The PDK used here is ASAP7 with modified .lib files: the timing, capacitance and power values were changed, while the .lef, .gds and wire RC files are unchanged. All results below are for the modified .lib, and differ from what the original PDK gives.

$ cat src/rtl/crossing_pkg.sv
// Shared phase encoding, lamp patterns and lamp decode helpers for the crossing scheduler.
package crossing_pkg;

    typedef enum logic [2:0] {
        PH_GREEN_A  = 3'd0,
        PH_YELLOW_A = 3'd1,
        PH_ALL_RED  = 3'd2,
        PH_GREEN_B  = 3'd3,
        PH_YELLOW_B = 3'd4,
        PH_WALK     = 3'd5
    } phase_e;

    typedef enum logic {
        DIR_A = 1'b0,
        DIR_B = 1'b1
    } dir_e;

    localparam logic [2:0] LAMP_R = 3'b100;
    localparam logic [2:0] LAMP_Y = 3'b010;
    localparam logic [2:0] LAMP_G = 3'b001;

    function automatic logic [2:0] lampA(input phase_e p);
        case (p)
            PH_GREEN_A:  return LAMP_G;
            PH_YELLOW_A: return LAMP_Y;
            default:     return LAMP_R;
        endcase
    endfunction

    function automatic logic [2:0] lampB(input phase_e p);
        case (p)
            PH_GREEN_B:  return LAMP_G;
            PH_YELLOW_B: return LAMP_Y;
            default:     return LAMP_R;
        endcase
    endfunction

endpackage

$ cat src/rtl/dwell_counter.sv
// Saturating tick counter measuring time spent in the current phase.
module dwell_counter #(
    parameter int unsigned WIDTH = 4
) (
    input  logic             clk,
    input  logic             rst,
    input  logic             clear,
    input  logic             tick,
    output logic [WIDTH-1:0] count
);

    always_ff @(posedge clk or posedge rst) begin
        if (rst) begin
            count <= '0;
        end else if (clear) begin
            count <= '0;
        end else if (tick && (count != {WIDTH{1'b1}})) begin
            count <= count + WIDTH'(1);
        end
    end

endmodule

$ cat src/rtl/crossing_scheduler.sv
// Intersection phase scheduler: street A/B greens, pedestrian walk and emergency preemption.
module crossing_scheduler
    import crossing_pkg::*;
#(
    parameter int unsigned MIN_GREEN = 3,
    parameter int unsigned MAX_GREEN = 8,
    parameter int unsigned YELLOW    = 2,
    parameter int unsigned ALLRED    = 1,
    parameter int unsigned WALK      = 4
) (
    input  logic       clk,
    input  logic       rst,
    input  logic       tick,
    input  logic       ta,
    input  logic       tb,
    input  logic       ped_req,
    input  logic       emerg_a,
    input  logic       emerg_b,
    output logic [2:0] la,
    output logic [2:0] lb,
    output logic       walk,
    output logic       ped_ack,
    output logic [2:0] phase
);

    localparam int unsigned MAX_GY    = (MAX_GREEN > YELLOW) ? MAX_GREEN : YELLOW;
    localparam int unsigned MAX_AW    = (ALLRED > WALK) ? ALLRED : WALK;
    localparam int unsigned MAX_DWELL = (MAX_GY > MAX_AW) ? MAX_GY : MAX_AW;
    localparam int unsigned CW        = $clog2(MAX_DWELL + 1);
    localparam int unsigned CPW       = CW + 1;

    phase_e          phaseQ;
    phase_e          phaseD;
    phase_e          dirGreen;
    dir_e            nextDir;
    logic            pedPend;
    logic            walkEntry;
    logic [CW-1:0]   cnt;
    logic [CPW-1:0]  cntP1;
    logic            minOk;
    logic            maxOk;
    logic            yelOk;
    logic            arOk;
    logic            walkOk;

    dwell_counter #(.WIDTH(CW)) uDwell (
        .clk   (clk),
        .rst   (rst),
        .clear (phaseD != phaseQ),
        .tick  (tick),
        .count (cnt)
    );

    // Extra bit keeps cnt+1 from wrapping when cnt is saturated.
    assign cntP1  = CPW'(cnt) + CPW'(1);
    assign minOk  = tick && (cntP1 >= CPW'(MIN_GREEN));
    assign maxOk  = (cntP1 >= CPW'(MAX_GREEN));
    assign yelOk  = tick && (cntP1 >= CPW'(YELLOW));
    assign arOk   = tick && (cntP1 >= CPW'(ALLRED));
    assign walkOk = tick && (cntP1 >= CPW'(WALK));

    assign dirGreen  = (nextDir == DIR_A) ? PH_GREEN_A : PH_GREEN_B;
    assign walkEntry = (phaseD == PH_WALK) && (phaseQ != PH_WALK);
    assign phase     = phaseQ;

    // Next-phase selection.
    always_comb begin
        phaseD = phaseQ;
        case (phaseQ)
            PH_GREEN_A: begin
                if (!emerg_a) begin
                    if (emerg_b) begin
                        phaseD = PH_YELLOW_A;
                    end else if (minOk && (tb || pedPend) && (!ta || maxOk)) begin
                        phaseD = PH_YELLOW_A;
                    end
                end
            end
            PH_GREEN_B: begin
                if (!emerg_b) begin
                    if (emerg_a) begin
                        phaseD = PH_YELLOW_B;
                    end else if (minOk && (ta || pedPend) && (!tb || maxOk)) begin
                        phaseD = PH_YELLOW_B;
                    end
                end
            end
            PH_YELLOW_A, PH_YELLOW_B: begin
                if (yelOk) begin
                    phaseD = PH_ALL_RED;
                end
            end
            PH_ALL_RED: begin
                if (arOk) begin
                    if (emerg_a) begin
                        phaseD = PH_GREEN_A;
                    end else if (emerg_b) begin
                        phaseD = PH_GREEN_B;
                    end else if (pedPend) begin
                        phaseD = PH_WALK;
                    end else begin
                        phaseD = dirGreen;
                    end
                end
            end
            PH_WALK: begin
                if (emerg_a || emerg_b) begin
                    phaseD = PH_ALL_RED;
                end else if (walkOk) begin
                    phaseD = dirGreen;
                end
            end
            default: phaseD = PH_GREEN_A;
        endcase
    end

    // Phase register plus flops that track it; lamps are loaded from the next phase.
    always_ff @(posedge clk or posedge rst) begin
        if (rst) begin
            phaseQ  <= PH_GREEN_A;
            nextDir <= DIR_B;
            pedPend <= 1'b0;
            la      <= LAMP_G;
            lb      <= LAMP_R;
            walk    <= 1'b0;
            ped_ack <= 1'b0;
        end else begin
            phaseQ <= phaseD;
            if ((phaseQ == PH_YELLOW_A) && (phaseD == PH_ALL_RED)) begin
                nextDir <= DIR_B;
            end else if ((phaseQ == PH_YELLOW_B) && (phaseD == PH_ALL_RED)) begin
                nextDir <= DIR_A;
            end
            if (walkEntry) begin
                pedPend <= 1'b0;
            end else if (ped_req && (phaseQ != PH_WALK)) begin
                pedPend <= 1'b1;
            end
            la      <= lampA(phaseD);
            lb      <= lampB(phaseD);
            walk    <= (phaseD == PH_WALK);
            ped_ack <= walkEntry;
        end
    end

endmodule

$ cat config.mk
export PLATFORM = asap7
export DESIGN_NAME = crossing_scheduler
export DESIGN_NICKNAME = d
export VERILOG_FILES = /design/src/rtl/crossing_pkg.sv /design/src/rtl/dwell_counter.sv /design/src/rtl/crossing_scheduler.sv
export SDC_FILE = /design/constraint.sdc
export NUM_CORES = 1
export LEC_CHECK = 0
export ABC_AREA = 1
export BUFFER_PORTS_ARGS = -buffer_cell BUFx2_ASAP7_75t_R
export CORE_MARGIN = 1
export CORE_UTILIZATION = 60
export CORNER = TC
export DETAILED_ROUTE_END_ITERATION = 7
export PLACE_DENSITY = 0.86
export SYNTH_ARGS = -nofsm -noshare
export SYNTH_HDL_FRONTEND = slang
export SYNTH_HIERARCHICAL = 1
export SYNTH_MINIMUM_KEEP_SIZE = 0
export SYNTH_SLANG_ARGS = --single-unit
export TC_NLDM_LIB_FILES = /design/modified/asap7sc7p5t_AO_RVT_TT_nldm_211120.lib /design/modified/asap7sc7p5t_INVBUF_RVT_TT_nldm_220122.lib /design/modified/asap7sc7p5t_OA_RVT_TT_nldm_211120.lib /design/modified/asap7sc7p5t_SIMPLE_RVT_TT_nldm_211120.lib /design/modified/asap7sc7p5t_SEQ_RVT_TT_nldm_220123.lib
$ cat constraint.sdc
# times in ps, capacitances in fF
create_clock -name clk -period 660 [get_ports clk]
set_input_delay 33 -clock clk [delete_from_list [all_inputs] [get_ports clk]]
set_output_delay 33 -clock clk [all_outputs]
set_load 3 [all_outputs]
$ cat asap7_excerpts/config.mk
# Some lines of asap7/config.mk
# A value set with ?= is a default, which the design's own settings replace.
export DONT_USE_CELLS          = *x1p*_ASAP7* *xp*_ASAP7*
export DONT_USE_CELLS          += SDF* ICG*
export IO_PLACER_H             ?= M4
export IO_PLACER_V             ?= M5
export PLACE_DENSITY ?= 0.60
export MIN_ROUTING_LAYER       ?= M2
export MIN_CLK_ROUTING_LAYER   ?= M4
export MAX_ROUTING_LAYER       ?= M7
$ cat asap7_excerpts/tech.lef
# Some lines of asap7/lef/asap7_tech_1x_201209.lef
LAYER M1
  TYPE ROUTING ;
  DIRECTION VERTICAL ;
  PITCH 0.036 ;
  WIDTH 0.018 ;
END M1
LAYER M2
  TYPE ROUTING ;
  DIRECTION HORIZONTAL ;
  WIDTH 0.018 ;
  PITCH 0.045 0.036 ;
END M2
LAYER M3
  TYPE ROUTING ;
  DIRECTION VERTICAL ;
  PITCH 0.036 ;
  WIDTH 0.018 ;
END M3
LAYER M4
  TYPE ROUTING ;
  DIRECTION HORIZONTAL ;
  PITCH 0.048 ;
  WIDTH 0.024 ;
END M4
LAYER M5
  TYPE ROUTING ;
  DIRECTION VERTICAL ;
  PITCH 0.048 ;
  WIDTH 0.024 ;
END M5
LAYER M6
  TYPE ROUTING ;
  DIRECTION HORIZONTAL ;
  PITCH 0.064 ;
  WIDTH 0.032 ;
END M6
LAYER M7
  TYPE ROUTING ;
  DIRECTION VERTICAL ;
  PITCH 0.064 ;
  WIDTH 0.032 ;
  TYPE ROUTING ;
  DIRECTION VERTICAL ;
END M7
# Some lines of asap7/lef/asap7sc7p5t_28_R_1x_220121a.lef
SITE asap7sc7p5t
  CLASS CORE ;
  SIZE 0.054 BY 0.270 ;
END asap7sc7p5t
$ cat asap7_excerpts/setRC.tcl
# Some lines of asap7/setRC.tcl
# Resistance in kohm and capacitance in fF, per um of wire. Final timing uses extracted values instead.
set_layer_rc -layer M2 -resistance 4.62311E-02 -capacitance 1.84542E-01
set_layer_rc -layer M3 -resistance 3.63251E-02 -capacitance 1.53955E-01
set_layer_rc -layer M4 -resistance 2.03083E-02 -capacitance 1.89434E-01
set_layer_rc -layer M5 -resistance 1.93005E-02 -capacitance 1.71593E-01
set_layer_rc -layer M6 -resistance 1.18619E-02 -capacitance 1.76146E-01
set_layer_rc -layer M7 -resistance 1.25311E-02 -capacitance 1.47030E-01
set_wire_rc -signal -resistance 3.23151E-02 -capacitance 1.73323E-01
set_wire_rc -clock -resistance 5.13971E-02 -capacitance 1.44549E-01
$ cat asap7_excerpts/modified/cells.lib
/* modified .lib (not the original values) */
/* An excerpt, not the whole library; the values are the modified ones that the flow read. Cells:
   for some kinds of gate, the type with the most instances after synthesis of run 1. Some cells of
   the worst setup path after synthesis of run 1 are included. Delay tables are given for some arcs
   of that path, cut to the rows and columns near its slews and loads. The other tables are samples,
   cut to their first index points. Units and nominal conditions, the same in each file, are given
   once. Everything else is left out. */
/* /design/modified/asap7sc7p5t_AO_RVT_TT_nldm_211120.lib (modified) */
library (asap7sc7p5t_AO_RVT_TT_nldm_211120) {
  delay_model : table_lookup;
  capacitive_load_unit (1,ff);
  leakage_power_unit : "1pW";
  time_unit : "1ps";
  voltage_unit : "1V";
  nom_voltage : 0.7;
  lu_table_template (delay_template_7x7_x1) {
    variable_1 : input_net_transition;
    variable_2 : total_output_net_capacitance;
  }
  cell (AOI21x1_ASAP7_75t_R) {
    area : 0.11664;
    leakage_power () {
      value : 59.6707;
    }
    pin (Y) {
      direction : output;
      function : "(!A1 * !B) + (!A2 * !B)";
      timing () {
        related_pin : "A1";
        timing_sense : negative_unate;
        timing_type : combinational;
        cell_rise (delay_template_7x7_x1) {
          index_1 ("5, 10, 20");
          index_2 ("0.36, 0.72, 1.44");
          values ( \
            "9.12863, 10.8358, 14.1161", \
            "10.522, 12.213, 15.5129", \
            "12.6011, 14.6367, 18.3038" \
          );
        }
      }
    }
    pin (A1) {
      direction : input;
      capacitance : 1.07914;
      rise_capacitance : 1.06587;
      fall_capacitance : 1.07914;
    }
    pin (A2) {
      direction : input;
      capacitance : 0.93439;
      rise_capacitance : 0.93439;
      fall_capacitance : 0.933591;
    }
    pin (B) {
      direction : input;
      capacitance : 1.10034;
      rise_capacitance : 1.10034;
      fall_capacitance : 1.09843;
    }
  }
}
/* /design/modified/asap7sc7p5t_INVBUF_RVT_TT_nldm_220122.lib (modified) */
library (asap7sc7p5t_INVBUF_RVT_TT_nldm_211120) {
  lu_table_template (delay_template_7x7_x1) {
    variable_1 : input_net_transition;
    variable_2 : total_output_net_capacitance;
  }
  power_lut_template (power_template_7x7_x1) {
    variable_1 : input_transition_time;
    variable_2 : total_output_net_capacitance;
  }
  cell (BUFx3_ASAP7_75t_R) {
    area : 0.08748;
    leakage_power () {
      value : 169.848;
    }
    pin (Y) {
      direction : output;
      function : "A";
      timing () {
        related_pin : "A";
        timing_sense : positive_unate;
        timing_type : combinational;
        cell_rise (delay_template_7x7_x1) {
          index_1 ("5, 10");
          index_2 ("1.44, 2.88");
          values ( \
            "16.8695, 19.5173", \
            "18.8188, 21.4534" \
          );
        }
      }
    }
    pin (A) {
      direction : input;
      capacitance : 0.579223;
      rise_capacitance : 0.579223;
      fall_capacitance : 0.579201;
    }
  }
  cell (INVx1_ASAP7_75t_R) {
    area : 0.04374;
    leakage_power () {
      value : 28.6489;
    }
    pin (Y) {
      direction : output;
      function : "!A";
      internal_power () {
        related_pin : "A";
        rise_power (power_template_7x7_x1) {
          index_1 ("5, 10, 20");
          index_2 ("0.72, 1.44");
          values ( \
            "0.181148, 0.185888", \
            "0.173193, 0.177665", \
            "0.170404, 0.17323" \
          );
        }
      }
    }
    pin (A) {
      direction : input;
      capacitance : 0.557935;
      rise_capacitance : 0.557935;
      fall_capacitance : 0.557682;
    }
  }
  cell (INVx4_ASAP7_75t_R) {
    area : 0.08748;
    pin (Y) {
      direction : output;
      function : "!A";
      timing () {
        related_pin : "A";
        timing_sense : negative_unate;
        timing_type : combinational;
        cell_rise (delay_template_7x7_x1) {
          index_1 ("10, 20, 40");
          index_2 ("5.76, 11.52");
          values ( \
            "13.111, 19.7764", \
            "17.3415, 24.3165", \
            "23.4395, 32.5132" \
          );
        }
      }
    }
    pin (A) {
      direction : input;
      capacitance : 2.10281;
      rise_capacitance : 2.10249;
      fall_capacitance : 2.10281;
    }
  }
}
/* /design/modified/asap7sc7p5t_OA_RVT_TT_nldm_211120.lib (modified) */
library (asap7sc7p5t_OA_RVT_TT_nldm_211120) {
  lu_table_template (delay_template_7x7_x1) {
    variable_1 : input_net_transition;
    variable_2 : total_output_net_capacitance;
  }
  cell (OAI21x1_ASAP7_75t_R) {
    area : 0.11664;
    leakage_power () {
      value : 79.8484;
    }
    pin (Y) {
      direction : output;
      function : "(!A1 * !A2) + (!B)";
      timing () {
        related_pin : "A1";
        timing_sense : negative_unate;
        timing_type : combinational;
        cell_rise (delay_template_7x7_x1) {
          index_1 ("5, 10");
          index_2 ("0.72, 1.44, 2.88");
          values ( \
            "14.3609, 18.3221, 26.1837", \
            "16.4696, 20.4705, 28.3817" \
          );
        }
      }
    }
    pin (A1) {
      direction : input;
      capacitance : 1.33488;
      rise_capacitance : 1.33488;
      fall_capacitance : 1.31646;
    }
    pin (A2) {
      direction : input;
      capacitance : 1.143;
      rise_capacitance : 1.143;
      fall_capacitance : 1.14291;
    }
    pin (B) {
      direction : input;
      capacitance : 1.50083;
      rise_capacitance : 1.49826;
      fall_capacitance : 1.50083;
    }
  }
}
/* /design/modified/asap7sc7p5t_SIMPLE_RVT_TT_nldm_211120.lib (modified) */
library (asap7sc7p5t_SIMPLE_RVT_TT_nldm_211120) {
  lu_table_template (delay_template_7x7_x1) {
    variable_1 : input_net_transition;
    variable_2 : total_output_net_capacitance;
  }
  power_lut_template (power_template_7x7_x1) {
    variable_1 : input_transition_time;
    variable_2 : total_output_net_capacitance;
  }
  cell (NAND2x1_ASAP7_75t_R) {
    area : 0.08748;
    leakage_power () {
      value : 75.7255;
    }
    pin (Y) {
      direction : output;
      function : "(!A) + (!B)";
      timing () {
        related_pin : "B";
        timing_sense : negative_unate;
        timing_type : combinational;
        cell_rise (delay_template_7x7_x1) {
          index_1 ("5, 10, 20, 40");
          index_2 ("0.72, 1.44, 2.88, 5.76, 11.52");
          values ( \
            "6.98777, 9.53056, 14.3956, 23.9247, 42.8263", \
            "8.43446, 10.9299, 15.8051, 25.3915, 44.3151", \
            "11.046, 13.9273, 18.8007, 28.3448, 47.382", \
            "14.754, 18.6852, 24.8055, 34.7074, 53.6195" \
          );
        }
      }
      internal_power () {
        related_pin : "B";
        rise_power (power_template_7x7_x1) {
          index_1 ("5, 10, 20");
          index_2 ("0.72, 1.44, 2.88");
          values ( \
            "0.195834, 0.203624, 0.209934", \
            "0.18813, 0.194233, 0.201293", \
            "0.180508, 0.185152, 0.192187" \
          );
        }
      }
    }
    pin (A) {
      direction : input;
      capacitance : 0.92087;
      rise_capacitance : 0.92087;
      fall_capacitance : 0.887193;
    }
    pin (B) {
      direction : input;
      capacitance : 0.921008;
      rise_capacitance : 0.919624;
      fall_capacitance : 0.921008;
    }
  }
  cell (NAND2x2_ASAP7_75t_R) {
    area : 0.1458;
    pin (Y) {
      direction : output;
      function : "(!A) + (!B)";
      timing () {
        related_pin : "B";
        timing_sense : negative_unate;
        timing_type : combinational;
        cell_fall (delay_template_7x7_x1) {
          index_1 ("20, 40");
          index_2 ("1.44, 2.88, 5.76");
          values ( \
            "8.60436, 11.0179, 14.8414", \
            "10.8247, 14.165, 19.3705" \
          );
        }
      }
    }
    pin (A) {
      direction : input;
      capacitance : 1.78751;
      rise_capacitance : 1.78751;
      fall_capacitance : 1.71821;
    }
    pin (B) {
      direction : input;
      capacitance : 1.89675;
      rise_capacitance : 1.89547;
      fall_capacitance : 1.89675;
    }
  }
  cell (NAND3x1_ASAP7_75t_R) {
    area : 0.16038;
    pin (Y) {
      direction : output;
      function : "(!A) + (!B) + (!C)";
      timing () {
        related_pin : "A";
        timing_sense : negative_unate;
        timing_type : combinational;
        cell_fall (delay_template_7x7_x1) {
          index_1 ("10, 20, 40");
          index_2 ("0.72, 1.44");
          values ( \
            "7.06427, 8.78323", \
            "8.75484, 11.0287", \
            "10.854, 13.9892" \
          );
        }
      }
    }
    pin (A) {
      direction : input;
      capacitance : 1.20303;
      rise_capacitance : 1.20202;
      fall_capacitance : 1.20303;
    }
    pin (B) {
      direction : input;
      capacitance : 1.17211;
      rise_capacitance : 1.17211;
      fall_capacitance : 1.12267;
    }
    pin (C) {
      direction : input;
      capacitance : 1.12344;
      rise_capacitance : 1.12344;
      fall_capacitance : 1.06933;
    }
  }
  cell (NAND3x2_ASAP7_75t_R) {
    area : 0.2916;
    pin (Y) {
      direction : output;
      function : "(!A) + (!B) + (!C)";
      timing () {
        related_pin : "A";
        timing_sense : negative_unate;
        timing_type : combinational;
        cell_fall (delay_template_7x7_x1) {
          index_1 ("40, 80, 160");
          index_2 ("5.76, 11.52");
          values ( \
            "19.2512, 27.0656", \
            "24.3782, 34.7821", \
            "30.4544, 44.622" \
          );
        }
      }
    }
    pin (A) {
      direction : input;
      capacitance : 2.45877;
      rise_capacitance : 2.45115;
      fall_capacitance : 2.45877;
    }
    pin (B) {
      direction : input;
      capacitance : 2.40346;
      rise_capacitance : 2.40346;
      fall_capacitance : 2.30878;
    }
    pin (C) {
      direction : input;
      capacitance : 2.21774;
      rise_capacitance : 2.21774;
      fall_capacitance : 2.10898;
    }
  }
  cell (NOR2x2_ASAP7_75t_R) {
    area : 0.1458;
    leakage_power () {
      value : 114.888;
    }
    pin (Y) {
      direction : output;
      function : "(!A * !B)";
      timing () {
        related_pin : "A";
        timing_sense : negative_unate;
        timing_type : combinational;
        cell_rise (delay_template_7x7_x1) {
          index_1 ("5, 10, 20");
          index_2 ("1.44, 2.88");
          values ( \
            "14.7026, 19.2119", \
            "17.0538, 21.5923", \
            "20.7625, 25.8317" \
          );
        }
      }
    }
    pin (A) {
      direction : input;
      capacitance : 2.10456;
      rise_capacitance : 2.03028;
      fall_capacitance : 2.10456;
    }
    pin (B) {
      direction : input;
      capacitance : 2.2354;
      rise_capacitance : 2.2354;
      fall_capacitance : 2.22744;
    }
  }
  cell (OR3x1_ASAP7_75t_R) {
    area : 0.08748;
    leakage_power () {
      value : 75.0777;
    }
    pin (Y) {
      direction : output;
      function : "(A) + (B) + (C)";
      timing () {
        related_pin : "A";
        timing_sense : positive_unate;
        timing_type : combinational;
        cell_rise (delay_template_7x7_x1) {
          index_1 ("5, 10, 20");
          index_2 ("0.72, 1.44");
          values ( \
            "14.236, 17.5105", \
            "16.029, 19.2973", \
            "19.1053, 22.3815" \
          );
        }
      }
    }
    pin (A) {
      direction : input;
      capacitance : 0.609254;
      rise_capacitance : 0.609254;
      fall_capacitance : 0.607094;
    }
    pin (B) {
      direction : input;
      capacitance : 0.569654;
      rise_capacitance : 0.557995;
      fall_capacitance : 0.569654;
    }
    pin (C) {
      direction : input;
      capacitance : 0.569948;
      rise_capacitance : 0.557202;
      fall_capacitance : 0.569948;
    }
  }
  cell (TIEHIx1_ASAP7_75t_R) {
    area : 0.04374;
    leakage_power () {
      value : 0.429648;
    }
    pin (H) {
      direction : output;
      function : "1";
    }
  }
}
/* /design/modified/asap7sc7p5t_SEQ_RVT_TT_nldm_220123.lib (modified) */
library (asap7sc7p5t_SEQ_RVT_TT_nldm_220123) {
  lu_table_template (delay_template_7x7) {
    variable_1 : input_net_transition;
    variable_2 : total_output_net_capacitance;
  }
  power_lut_template (passive_power_template_7x1) {
    variable_1 : input_transition_time;
  }
  cell (DFFASRHQNx1_ASAP7_75t_R) {
    area : 0.37908;
    leakage_power () {
      value : 233.73;
    }
    pin (QN) {
      direction : output;
      function : "IQN";
      timing () {
        related_pin : "CLK";
        timing_sense : non_unate;
        timing_type : rising_edge;
        cell_fall (delay_template_7x7) {
          index_1 ("5, 10, 20");
          index_2 ("2.88, 5.76");
          values ( \
            "63.1831, 75.8066", \
            "64.8087, 77.432", \
            "67.9678, 80.5934" \
          );
        }
      }
    }
    pin (CLK) {
      direction : input;
      capacitance : 0.564737;
      rise_capacitance : 0.564737;
      fall_capacitance : 0.562537;
      internal_power () {
        when : "(!D * !RESETN * !SETN * !QN)";
        rise_power (passive_power_template_7x1) {
          index_1 ("5, 10");
          values ( \
            "0.267014, 0.264108" \
          );
        }
      }
    }
    pin (D) {
      direction : input;
      capacitance : 0.685248;
      rise_capacitance : 0.685248;
      fall_capacitance : 0.681681;
    }
    pin (RESETN) {
      direction : input;
      capacitance : 0.902544;
      rise_capacitance : 0.902544;
      fall_capacitance : 0.899535;
    }
    pin (SETN) {
      direction : input;
      capacitance : 1.31693;
      rise_capacitance : 1.31423;
      fall_capacitance : 1.31693;
    }
    ff (IQN,IQNN) {
      clear : "!SETN";
      clocked_on : "CLK";
      next_state : "!D";
      preset : "!RESETN";
    }
  }
}
(results with the modified .lib)
# == Word level (Yosys, flattened, before mapping) ==
# Index checks and enable logic that the tools add are counted.
# totals
ff_bits,17
out_inout_bits,11
# classes
mux,23
eq_ne,13
n_reduce_logical,26
n_lt_le_gt_ge,5
add_sub_neg,2
# ops
op,n
3-bit 2-to-1 mux,13
3-bit case mux with 5 select lines,1
1-bit logical AND,13
3-bit by 2-bit == test with 1-bit output (second input constant),4
3-bit == test (second input constant),4
3-bit case mux with 2 select lines,2
5-bit by 2-bit greater-or-equal comparator with 1-bit output (second input constant),2
4-bit 2-to-1 mux,2
3-bit by 1-bit == test with 1-bit output (second input constant),2
3-bit logical NOT,2
2-bit nonzero test,3
4-bit by 1-bit adder with 5-bit output (second input constant),1
5-bit by 1-bit greater-or-equal comparator with 1-bit output (second input constant),1
5-bit by 3-bit greater-or-equal comparator with 1-bit output (second input constant),1
5-bit by 4-bit greater-or-equal comparator with 1-bit output (second input constant),1
1-bit logical OR,5
4-bit by 1-bit adder with 4-bit output (second input constant),1
1-bit 2-to-1 mux,4
4-bit inequality test (second input constant),1
3-bit inequality test,1
3-bit inequality test (second input constant),1
1-bit logical NOT,2
2-bit 2-to-1 mux,1
2-bit OR reduction,1

# == Logic depth before layout (Yosys ltp) ==
# Gate-level depths: netlist of run 1.
# depth
depth_word,13
ltp_mapped,16
mapped_depth_nobuf,16

# == Modules after synthesis ==
# The synthesis of run 1 kept the hierarchy.
# modules_own_cells
module,area_each_um2,instances,cells_per_inst,seq_area_each_um2
crossing_scheduler,16.038,1,130,4.928
dwell_counter,4.884,1,36,1.516

# == Least setup slack after synthesis of run 1 ==
# OpenSTA, ideal clock, no wires.
# synth_timing
path_type,register -> register
from,reg uDwell.count[2]
to,reg uDwell.count[0]
arrival_time_ps,316.5
stages_incl_launch_ff,17
path_slack_ps,335.5
setup_time_ps,7.9
cell_sequence,DFFASRHQNx1 INVx4 INVx2 NAND3x1 NAND2x2 INVx2 NAND3x1 NAND2x1 NAND2x1 NAND2x1 NAND3x2 NAND2x1 NAND2x1 NAND2x1 INVx2 NAND3x1 NAND2x2
# synth_via
elab_chain_len,11
word_cells_on_any_way,32
classes_between,add/sub: 1; order compare: 5; eq/ne: 2; mux: 12; reduce/logical: 12
# synth_rtl
item,line_no,source
from (decl),dwell_counter.sv:9,output logic [WIDTH-1:0] count
from (signal assigned),dwell_counter.sv:18,count <= count + WIDTH'(1);
4-bit by 1-bit adder with 5-bit output (*),crossing_scheduler.sv:55,assign cntP1 = CPW'(cnt) + CPW'(1);
5-bit by 2-bit greater-or-equal comparator with 1-bit output,crossing_scheduler.sv:56,assign minOk = tick && (cntP1 >= CPW'(MIN_GREEN));
1-bit logical AND,crossing_scheduler.sv:56,
1-bit logical AND (on tied branches) (2 in series),"crossing_scheduler.sv:83, crossing_scheduler.sv:74",
3-bit 2-to-1 mux (on tied branches),"crossing_scheduler.sv:83, crossing_scheduler.sv:74",
3-bit 2-to-1 mux (on tied branches),"crossing_scheduler.sv:81, crossing_scheduler.sv:72",
3-bit 2-to-1 mux (on tied branches),"crossing_scheduler.sv:80, crossing_scheduler.sv:71",
3-bit case mux with 5 select lines (*),crossing_scheduler.sv:69,case (phaseQ)
named net phaseD[0],crossing_scheduler.sv:33,phase_e phaseD;
3-bit inequality test (*),crossing_scheduler.sv:49,".clear (phaseD != phaseQ),"
4-bit 2-to-1 mux / 2-bit nonzero test (equally long branches),--,
# The timed path passes the listed nets; every way through them passes the cells marked *.
# A chain may end at the register's enable or synchronous reset.

# == Worst setup path in the final report of run 1 ==
# layout_timing
from,"reg phaseQ[1], in the netlist phase[1]"
to,reg uDwell.count[2]
# layout_via
word_cells_on_any_way,21
classes_between,eq/ne: 6; mux: 12; reduce/logical: 3
# layout_lines
item,line_no,source
from (decl),crossing_scheduler.sv:32,phase_e phaseQ;
from (signal assigned),crossing_scheduler.sv:128,phaseQ <= phaseD;
3-bit by 1-bit == test with 1-bit output / 3-bit == test (equally long branches),crossing_scheduler.sv:69,
2-bit OR reduction,crossing_scheduler.sv:69,
3-bit case mux with 5 select lines (*),crossing_scheduler.sv:69,
named net phaseD[0],crossing_scheduler.sv:33,
3-bit inequality test (*),crossing_scheduler.sv:49,
4-bit 2-to-1 mux / 2-bit nonzero test (equally long branches),--,
# Marked as above.

# == Cells and area after synthesis of run 1, for the excerpt's cell types ==
# synth_cells_by_type
cell,n,total_area_um2
NAND2x1,37,3.237
INVx1,31,1.356
NAND3x1,28,4.491
DFFASRHQNx1,17,6.444
AOI21x1,8,0.933
NAND2x2,6,0.875
OR3x1,3,0.262
BUFx3,2,0.175
INVx4,2,0.175
TIEHIx1,2,0.087
NAND3x2,1,0.292
NOR2x2,1,0.146
OAI21x1,1,0.117
other types (11),27,2.333
all cells,166,20.922

# == Worst setup path after synthesis of run 1, arc by arc ==
# OpenSTA, ideal clock, no wires.
# synth_path_start
path_type,register -> register
launch_clock_arrival_ps,0.0
# synth_arcs
cell,pins,edges,input_transition_ps,output_load_fF,arc_delay_ps,t_out_ps
DFFASRHQNx1,CLK -> QN,rise -> fall,0.0,3.56,64.5,64.5
INVx4,A -> Y,fall -> rise,39.9,6.33,24.3,88.9
INVx2,A -> Y,rise -> fall,28.0,2.25,15.1,103.9
NAND3x1,B -> Y,fall -> rise,16.2,1.90,17.5,121.4
NAND2x2,B -> Y,rise -> fall,25.7,5.21,15.3,136.7
INVx2,A -> Y,fall -> rise,19.1,2.40,15.4,152.2
NAND3x1,A -> Y,rise -> fall,17.6,0.92,9.0,161.1
NAND2x1,B -> Y,fall -> rise,11.4,0.92,9.5,170.6
NAND2x1,B -> Y,rise -> fall,14.9,2.62,12.7,183.3
NAND2x1,B -> Y,fall -> rise,20.3,5.36,27.1,210.4
NAND3x2,A -> Y,rise -> fall,45.0,6.26,20.6,231.0
NAND2x1,B -> Y,fall -> rise,26.9,0.92,13.2,244.2
NAND2x1,B -> Y,rise -> fall,16.0,0.92,8.4,252.6
NAND2x1,B -> Y,fall -> rise,9.5,2.17,13.3,265.9
INVx2,A -> Y,rise -> fall,21.5,5.40,20.8,286.6
NAND3x1,C -> Y,fall -> rise,25.4,1.90,22.0,308.6
NAND2x2,B -> Y,rise -> fall,26.4,0.68,7.9,316.5
# synth_capture
arrival_time_ps,316.5
required_ps,652.1
path_slack_ps,335.5

(results with the modified .lib)
==> results of run 1 <==
-- final cells by class --
type / instances / area, sq um
Tie cell: 17 / 0.744
Fill cell: 159 / 9.10
Tap cell: 42 / 1.22
Inverter: 51 / 2.89
Clock buffer: 3 / 0.219
Timing Repair Buffer: 19 / 1.39
Sequential cell: 17 / 6.44
Multi-Input combinational cell: 92 / 11.0
Clock inverter: 1 / 0.0729
-- where the power goes --
| group | total, mW | internal [mW] | switching (mW) |
|---|---|---|---|
| logic | 0.106 | 0.0403 | 0.0652 |
| registers | 0.0456 | 0.0360 | 0.00952 |
| clock network | 0.0172 | 0.00574 | 0.0115 |
| total | 0.168 | 0.0821 | 0.0862 |
-- cell usage after synthesis --
cell type	n
INVx8	1
BUFx2	1
INVx11	1
BUFx12f	1
NAND2x2	6
INVx3	3
INVx1	31
AO21x1	4
INVx4	2
OR3x1	3
BUFx3	2
OR4x1	1
OR3x2	1
NAND3x1	28
NAND2x1	37
OR2x2	1
INVx5	1
OAI21x1	1
TIEHIx1	2
AOI21x1	8
DFFASRHQNx1	17
NOR2x2	1
INVx2	12
NAND3x2	1
-- layer usage --
metal / track usage / wire length, um / vias up
M5: 0.0200 / 12 / 0
M7: 0 / 0 / -
M4: 0.0158 / 27 / 16
M3: 0.159 / 173 / 73
M6: 0 / 0 / 0
M2: 0.153 / 111 / 688
M1: - / - / 538
-- registers in the layout, summed over array words and instances (netlist names) --
signal,count
walk,1
la,3
ped_ack,1
phase,3
nextDir,1
pedPend,1
lb,3
uDwell/count,4
-- worst max path at each step --
stage                                      startpoint                     endpoint  cells past startpoint
after floorplan           uDwell/count[2]$_DFFE_PP0P_  uDwell/count[0]$_DFFE_PP0P_                     16
after global placement             phase[1]$_DFF_PP0_  uDwell/count[2]$_DFFE_PP0P_                     11
after detailed placement           phase[1]$_DFF_PP0_  uDwell/count[2]$_DFFE_PP0P_                     11
after CTS                          phase[1]$_DFF_PP0_  uDwell/count[2]$_DFFE_PP0P_                     11
after global routing               phase[1]$_DFF_PP0_  uDwell/count[2]$_DFFE_PP0P_                     11
final                              phase[1]$_DFF_PP0_  uDwell/count[2]$_DFFE_PP0P_                     11
-- cells by family after synthesis --
kind of cell / Yosys count
AOI/OAI and AO/OA: 13
other: 2
DFF: 17
buffers and inverters: 55
and+or+nand+nor: 79
-- timing repair --
| action | in CTS | in global routing |
|---|---|---|
| setup endpoints to repair | 0 | 0 |
| gates resized for setup | 0 | 0 |
| setup buffers | 0 | 0 |
| endpoints found under the hold margin | 4 | 0 |
| hold buffers | 1 | 0 |
-- critical path, delay by kind of cell, from the launching register on --
kind	cells	cell delay (ps)
AO/OA/AOI/OAI	1	28
flip-flops	1	110
buffers and inverters	2	41
AND/OR/NAND/NOR	8	162
-- metrics by stage --
| step | utilization | instance area (sq um) | hold WS (ps) |
|---|---|---|---|
| 2_1_floorplan | - | 21.6 | 25.8 |
| 3_3_place_gp | 0.714 | 23.6 | 48.3 |
| 3_5_place_dp | 0.714 | 23.6 | 49.8 |
| 4_1_cts | 0.725 | 24.0 | 4.87 |
| 5_1_grt | 0.725 | 24.0 | 6.13 |
| 6_report | 0.725 | 24.0 | 5.88 |
==> out/qor.yml, run 1 <==
num_antenna_cells: 0
relSlewSlack: 0.496
dp_hpwl_um: 280
yosysTopAreaCell: "DFFASRHQNx1"
ant_nets: 0
setup_violations: 0
fp.dieW_um: 7.91
final_common_cell: "NAND2x1"
reg2reg_from: "phase[1]$_DFF_PP0_"
netlist.area_leader.share: 0.308
viasPerCell: 5.43
fin_crit_sh: 0.545
post-place-ws_ps: 308
rr_endpoint: "uDwell/count[2]$_DFFE_PP0P_"
drt_wl_total_um: 324
yosys.area_share.simple: 0.459
post_synth_num_cell_types: 24
tns_ps: 0
hold_violations: 0
total_leakage_power_nw: 12.2
clkTransAtPathRegs_ps: 40
ys_seq_area_frac: 0.308
gp_congestion: 0.514
synth_xor_xnor_area_share: 0
dp.cells: 237
finalCriticalPeriod_ps: 360
cp.required_ps: 697
num_io_pins: 19
grt_pass1_vias: 1285
die_h_um: 7.91
drt_iter0_drc: 10
cts.sinks: 17
die_area_sq_um: 62.5
outcome: "complete, no violations"
crit_top_cell: "NAND2x1"
grt_max_degree: 14
synth.area.top_cells: "DFFASRHQNx1, NAND3x1, NAND2x1"
synth_comb_area_leader: "simple AND/OR/NAND/NOR gates"
fin_cells: 242
port_buffers: 18
core-area_sq_um: 33.1
yosys_warnings: 33
grt_use_total: 0.0716
cts.htree.levels: 1
wl_per_cell_um: 1.34
fin_total_pwr_mw: 0.168
clock_path_buffers: 2
worst_pin_slew_ps: 161
core.rowCount: 21
layout.cells.most_common_list: "NAND2x1, INVx1, NAND3x1"
reg2regPathDepth: 11
end_kind: "flop"
cp_slowest_stage_delay_ps: 110
maxSlewViolCount: 0
start_kind: "flop"
synthAdderAreaFrac: 0
cts_root_buffer: "BUFx2"
drc_errors: 0
crit_type: "flop to flop"
ir_worst_vdd_v: 0.00473
syn_inst: 166
path_cells: "INVx11 > OR3x2 > NOR2x2 > AOI21x1 > NAND3x2 > NAND2x1 > NAND2x1 > NAND2x1 > INVx2 > NAND3x1 > NAND2x2"
cp_max_fo: 7
initial_core_util: 0.633
grt_pass1_wl_um: 554
rsz0062_at_grt: "false"
clk_latency_ps: 52
firstDrtPassIters: 4
clock_skew_ps: 4.51
worst_path_max_delay_cell: "DFFASRHQNx1"
cts_tree: "built"
ys_ff_latch: 17
cap_viol_max_count: 0
synth_compound_area_frac: 0.0669
syn2layout_area_growth_pct: 14.6
vias: 1315
power_density_nw_per_um2: 7020
hp-class: "primary input to asynchronous set/reset pin"
setup_slack_ps: 300
nNetsFinal: 209
max_freq_mhz: 2780
r2r_slack_ps: 300
overflow: 0
syn_area_per_cell_sq_um: 0.126
synth_area_sq_um: 20.9
cts_made_buffers: 3
drive_gt1_frac: 0.265
worstPathArrival_ps: 397
Power figures use the tool's default switching activity.
==> run 2: changes to the inputs <==
CORE_UTILIZATION = 53   (was 60)
PLACE_DENSITY = 0.81   (was 0.86)
clock period = 330 ps   (was 660 ps; I/O delays follow)
(results with the modified .lib)
==> out/qor.yml, run 2 (same netlist as run 1, synthesis figures left out) <==
grt_pass1_wl_um: 602  # +8.7%
end_kind: "flop"
drc_errors: 0  # unchanged
dp.cells: 245  # +3.4%
initial_core_util: 0.567  # -0.0655
largest-register: "uDwell/count"
pwr-share-comb: 0.650  # +0.023
finish.utilization: 0.685  # -0.0399
outcome: "complete, no violations"
cp_max_fo: 5  # -2
ir_worst_vdd_v: 0.00478  # +1.1%
worstPathArrival_ps: 376  # -21 ps
overflow: 0  # unchanged
cap_viol_max_count: 0  # unchanged
hp-class: "primary input to asynchronous set/reset pin"
num_io_pins: 19  # unchanged
r2r_slack_ps: 8  # -292 ps
start_kind: "flop"
grt_max_degree: 14  # unchanged
vias: 1406  # +6.9%
viasPerCell: 5.49  # +1.1%
fin_total_pwr_mw: 0.355  # +110%
power_frac_clock: 0.097  # -0.005
holdWs_ps: 6.11  # +0.225 ps
crit_top_cell: "NAND2x1"
syn2layout_area_growth_pct: 20.8
core-area_sq_um: 36.9  # +12%
cts_tree: "built"
cp_slowest_stage_delay_ps: 95  # -15 ps
clk_latency_ps: 52  # about the same
drt_iter0_drc: 22  # +12
swShare: 0.501  # -0.0111
nNetsFinal: 221  # +5.7%
fill_cells: 211  # +33%
drt_wl_total_um: 359  # +11%
clkTransAtPathRegs_ps: 39  # about the same
tns_ps: 0  # unchanged
wl_per_cell_um: 1.40  # +4.7%
fin_crit_sh: 0.975  # +0.430
m4RoutedLength_um: 25  # -7.4%
ant_nets: 0  # unchanged
critPathTopFamily: "simple AND/OR/NAND/NOR gates"
gp_congestion: 0.519  # +1.0%
hold_violations: 0  # unchanged
setup_violations: 0  # unchanged
maxSlewViolCount: 0  # unchanged
path_cells: "BUFx6f > NAND3x1 > INVx2 > NAND3x1 > NAND2x1 > AOI21x1 > NAND3x2 > NAND2x1 > NAND2x1 > NAND2x1 > INVx3 > NAND3x1 > NAND2x2"
total_leakage_power_nw: 14.0  # +14%
cts.htree.levels: 1  # unchanged
die_area_sq_um: 68.6  # +9.8%
final_common_cell: "NAND2x1"
drive_gt1_frac: 0.330  # +0.0652
core.rowCount: 22  # +4.8%
relSlewSlack: 0.468  # -0.0279
placed_area_sq_um: 24.2  # +2.7%
firstDrtPassIters: 2  # -2
num_antenna_cells: 0  # unchanged
fin_area_sq_um: 25.3  # +5.4%
wl_m2_um: 129  # +16%
intPower_mw: 0.177  # +120%
max_freq_mhz: 3110  # +12%
seq_area_sq_um: 6.44  # unchanged
worstPathBufferInverterCount: 3  # +1
dp_hpwl_um: 297  # +6.1%
power_density_nw_per_um2: 14100  # +100%
grt_use_total: 0.0702  # -0.00140
clock_skew_ps: 4.43  # -0.0803 ps
worst_path_max_delay_cell: "DFFASRHQNx1"
cts_made_buffers: 3  # unchanged
cts.sinks: 17  # unchanged
fin_cells: 256  # +5.8%
layout.cells.most_common_list: "NAND2x1, INVx1, NAND3x1"
critPathLaunch: "phase[1]$_DFF_PP0_"
m3_wirelength_um: 190  # +9.8%
worst_pin_slew_ps: 170  # +8.94 ps
port_buffers: 18  # unchanged
setup_slack_ps: 8.25  # -292 ps
cp.required_ps: 385  # -313 ps
p_seq_frac: 0.253  # -0.018
finalCriticalPeriod_ps: 322  # -38.2 ps
switchingPower_mw: 0.178  # +110%
reg2regPathDepth: 13  # +2
crit_type: "flop to flop"
fp.dieW_um: 8.28  # +4.8%
grt_pass1_vias: 1385  # +7.8%
reg2reg_from: "phase[1]$_DFF_PP0_"
clock_path_buffers: 2  # unchanged
multiInputGateArea_sq_um: 11.1  # +1.2%
rr_endpoint: "uDwell/count[2]$_DFFE_PP0P_"
die_h_um: 8.28  # +4.8%
cts_root_buffer: "BUFx2"
post-place-ws_ps: -0.874  # -309 ps
largest_register_ffs: 4  # unchanged
[run 2: changes by cell type in the layout (fill, tap and decap cells not counted), sizes merged]
cell	change
BUF	+12
[run 2: power groups by stage]
stage	clock (mW)	combinational [mW]	sequential, mW
after floorplan	0	0.198	0.0836
after global placement	0	0.220	0.0918
after detailed placement	0	0.224	0.0921
after CTS	0.0350	0.227	0.0901
after global routing	0.0366	0.242	0.0909
final	0.0344	0.231	0.0898
[run 2: routing by layer]
| layer | up-vias | track usage | part of all wire |
|---|---|---|---|
| M3 | 61 | 0.151 | 0.53 |
| M1 | 562 | - | - |
| M2 | 768 | 0.146 | 0.36 |
| M5 | 0 | 0.0262 | 0.039 |
| M6 | 0 | 0 | 0 |
| M4 | 15 | 0.0171 | 0.070 |
| M7 | - | 0 | 0 |
[run 2: layout make-up]
class	instances	area share
Timing Repair Buffer	31	0.0969
Tap cell	44	0.0508
Sequential cell	17	0.255
Inverter	51	0.116
Tie cell	17	0.0294
Clock buffer	3	0.00866
Multi-Input combinational cell	92	0.440
Clock inverter	1	0.00289
[run 2: repair_timing]
item / CTS / global route
pin swaps: 0 / 1
setup buffers: 2 / 1
hold buffers: 4 / 0
setup endpoints to repair: 3 / 3
resized for setup: 1 / 5
endpoints found under the hold margin: 7 / 0
[run 2: worst max path at each step]
stage	endpoint	depth (start not counted)	slack, ps
after floorplan	uDwell/count[0]$_DFFE_PP0P_	16	6
after global placement	uDwell/count[0]$_DFFE_PP0P_	16	9
after detailed placement	uDwell/count[2]$_DFFE_PP0P_	16	-0.9
after CTS	uDwell/count[2]$_DFFE_PP0P_	13	0.5
after global routing	uDwell/count[2]$_DFFE_PP0P_	13	-1
final	uDwell/count[2]$_DFFE_PP0P_	13	8
[run 2: worst reg2reg max path: stages (launching register included)]
cell	delay [ps]
DFFASRHQNx1	95
BUFx6f	38
NAND3x1	23
INVx2	14
NAND3x1	15
NAND2x1	11
AOI21x1	28
NAND3x2	13
NAND2x1	10
NAND2x1	9
NAND2x1	17
INVx3	20
NAND3x1	22
NAND2x2	8
==> run 3: changes to the inputs <==
ABC_AREA = 0   (was 1)
CORE_UTILIZATION = 51   (was 53)
PLACE_DENSITY = 0.8   (was 0.81)
(results with the modified .lib)
==> out/qor.yml, run 3 <==
firstDrtPassIters: 3  # +1
ys_ff_latch: 17  # unchanged
grt_use_total: 0.0782  # +0.00798
fin_crit_sh: 1.18  # +0.210
total_leakage_power_nw: 14.8  # +5.9%
overflow: 0  # unchanged
r2r_slack_ps: -61  # -69 ps
initial_core_util: 0.540  # -0.0269
async_flop_share: 1.00  # unchanged
rr_endpoint: "uDwell/count[2]$_DFFE_PP0P_"
yosys_warnings: 33  # unchanged
relSlewSlack: 0.487  # +0.0185
path_depth: 9  # -4
crit_path_end: "uDwell/count[2]$_DFFE_PP0P_"
placed_area_sq_um: 21.7  # -10%
die_h_um: 7.64  # -7.8%
synth.area.top_cells: "DFFASRHQNx1, INVx1, AND3x1"
synthTopCellsByCount: "INVx1, DFFASRHQNx1, AND3x1"
rsz0062_at_grt: "true"
hold_violations: 0  # unchanged
netlist.area_leader.share: 0.397  # +0.0891
cts_root_buffer: "BUFx2"
cp_max_fo: 4  # -1
largest_register_ffs: 4  # unchanged
layout.cells.most_common_list: "BUFx3, BUFx2, INVx1"
worst_pin_slew_ps: 164  # -5.93 ps
end_kind: "flop"
cts.htree.levels: 1  # unchanged
syn2layout_area_growth_pct: 40.3
final_common_cell: "BUFx3"
post-place-ws_ps: -58.5  # -57.6 ps
clock_path_buffers: 2  # unchanged
max_freq_mhz: 2560  # -18%
port_buffers: 18  # unchanged
violations: "setup timing"
synth_comb_area_leader: "simple AND/OR/NAND/NOR gates"
setup_slack_ps: -61.0  # -69.3 ps
fin_area_sq_um: 22.8  # -9.9%
crit_type: "flop to flop"
maxSlewViolCount: 0  # unchanged
finalCriticalPeriod_ps: 391  # +69.3 ps
gp_congestion: 0.539  # +3.9%
synth_xor_xnor_area_share: 0  # unchanged
crit_top_cell: "OA211x2"
reg2regPathDepth: 9  # -4
synth_area_sq_um: 16.2  # -22%
critPathTopFamily: "compound AO/OA/AOI/OAI gates"
wl_per_cell_um: 1.44  # +3.0%
synth_compound_area_frac: 0.214  # +0.147
worst_path_max_delay_cell: "DFFASRHQNx1"
drt_iter0_drc: 12  # -45%
largest-register: "uDwell/count"
outcome: "complete, but fails checks"
worstPathBufferInverterCount: 2  # -1
power_density_nw_per_um2: 17400  # +24%
cts_tree: "built"
clkTransAtPathRegs_ps: 38  # about the same
tns_ps: -424  # -424 ps
drive_gt1_frac: 0.474  # +0.144
hp-class: "primary input to asynchronous set/reset pin"
cap_viol_max_count: 0  # unchanged
die_area_sq_um: 58.4  # -15%
critPathLaunch: "uDwell/count[3]$_DFFE_PP0P_"
path_cells: "INVx4 > OA31x2 > OA221x2 > OA211x2 > OR4x2 > OA22x2 > OAI21x1 > INVx1 > OA211x2"
grt_max_degree: 14  # unchanged
post_synth_num_cell_types: 34  # +42%
drc_errors: 0  # unchanged
start_kind: "flop"
num_antenna_cells: 0  # unchanged
reg2reg_from: "uDwell/count[3]$_DFFE_PP0P_"
fp.dieW_um: 7.64  # -7.8%
cp_slowest_stage_delay_ps: 70  # -25 ps
multiInputGateArea_sq_um: 7.36  # -34%
synth_ff_type: "DFFASRHQNx1"
fill_cells: 126  # -40%
grt_pass1_wl_um: 571  # -5.1%
worstPathArrival_ps: 443  # +67 ps
syn_inst: 122  # -27%
cp.required_ps: 382  # -2 ps
num_io_pins: 19  # unchanged
clock_skew_ps: 4.99  # +0.565 ps
setup_violations: 10  # +10
drt_wl_total_um: 338  # -5.8%
synth_most_common_cell: "INVx1"
cts_made_buffers: 3  # unchanged
ys_seq_area_frac: 0.397  # +0.0891
core.rowCount: 20  # -9.1%
yosys.area_share.simple: 0.240  # -0.219
cts.sinks: 17  # unchanged
nNetsFinal: 203  # -8.1%
seq_area_sq_um: 6.44  # unchanged
syn_area_per_cell_sq_um: 0.133  # +5.5%
core-area_sq_um: 30.0  # -19%
ir_worst_vdd_v: 0.00930  # +94%
vias: 1337  # -4.9%
clk_latency_ps: 52  # about the same
dp_hpwl_um: 261  # -12%
viasPerCell: 5.71  # +4.0%
grt_pass1_vias: 1289  # -6.9%
yosysTopAreaCell: "DFFASRHQNx1"
ant_nets: 0  # unchanged
synthAdderAreaFrac: 0  # unchanged
[run 3: changes by cell type in the layout (fill, tap and decap cells not counted), moves of 4 or more]
cell	before	now
INVx2	13	5
NAND2x1	35	2
NAND2x2	8	0
NOR2x1	0	4
INVx3	5	0
BUFx3	8	36
AND3x1	0	8
INVx1	29	22
NAND3x1	28	0
[run 3: area by class of cell]
class,instances,area share
Inverter,29,0.0672
Timing Repair Buffer,61,0.231
Multi-Input combinational cell,66,0.323
Tie cell,17,0.0327
Tap cell,40,0.0512
Clock inverter,1,0.00192
Clock buffer,3,0.00960
Sequential cell,17,0.283
[run 3: worst reg2reg max path: cells and delay by family (launching register included)]
kind / cells / stage delay [ps]
flip-flops: 1 / 70
AND/OR/NAND/NOR: 1 / 50
AO/OA/AOI/OAI: 6 / 238
buffers and inverters: 2 / 33
[run 3: what timing repair did]
action / 4_1_cts / 5_1_grt
endpoints found under the hold margin: 5 / 0
gates resized for setup: 2 / 1
setup endpoints to repair: 10 / 10
setup buffers: 6 / 2
hold buffers: 3 / 0
pin swaps: 3 / 5
[run 3: per-layer routing]
layer	global-route usage	vias to the layer above	routed length (um)
M3	0.164	82	173
M7	0	-	0
M2	0.162	711	114
M4	0.0254	13	38
M5	0.0303	0	11
M1	-	531	-
M6	0	0	0
[run 3: kinds of logic (layout without fill, tap and decap cells)]
group,Yosys count,count (layout)
and+or+nand+nor,39,39
buffers and inverters,37,94
AOI/OAI and AO/OA,27,27
DFF,17,17
other,2,17
[run 3: through the flow]
stage | hold slack [ps] | util | std cells | power [mW]
after CTS | 6.07 | 0.758 | 234 | 0.395
final | 6.92 | 0.758 | 234 | 0.396
after global placement | 31.9 | 0.724 | 222 | 0.339
after floorplan | 9.26 | - | 137 | 0.271
after detailed placement | 32.4 | 0.724 | 222 | 0.342
after global routing | 5.18 | 0.758 | 234 | 0.409
[run 3: worst min-delay path by stage]
| stage | start | endpoint | slack [ps] | depth (start not counted) |
|---|---|---|---|---|
| global route | rst | uDwell/count[0]$_DFFE_PP0P_ | 5 | 4 |
| CTS | rst | uDwell/count[0]$_DFFE_PP0P_ | 6 | 4 |
| detailed placement | rst | uDwell/count[0]$_DFFE_PP0P_ | 32 | 2 |
| floorplan | rst | uDwell/count[0]$_DFFE_PP0P_ | 9 | 1 |
| global placement | rst | uDwell/count[0]$_DFFE_PP0P_ | 32 | 2 |
| finish | rst | uDwell/count[0]$_DFFE_PP0P_ | 7 | 4 |
[run 3: where the power goes]
| part | internal (mW) | leakage (nW) | switching [mW] |
|---|---|---|---|
| sequential | 0.0735 | 2.19 | 0.00948 |
| combinational | 0.155 | 12.4 | 0.126 |
| clock | 0.0104 | 0.184 | 0.0218 |
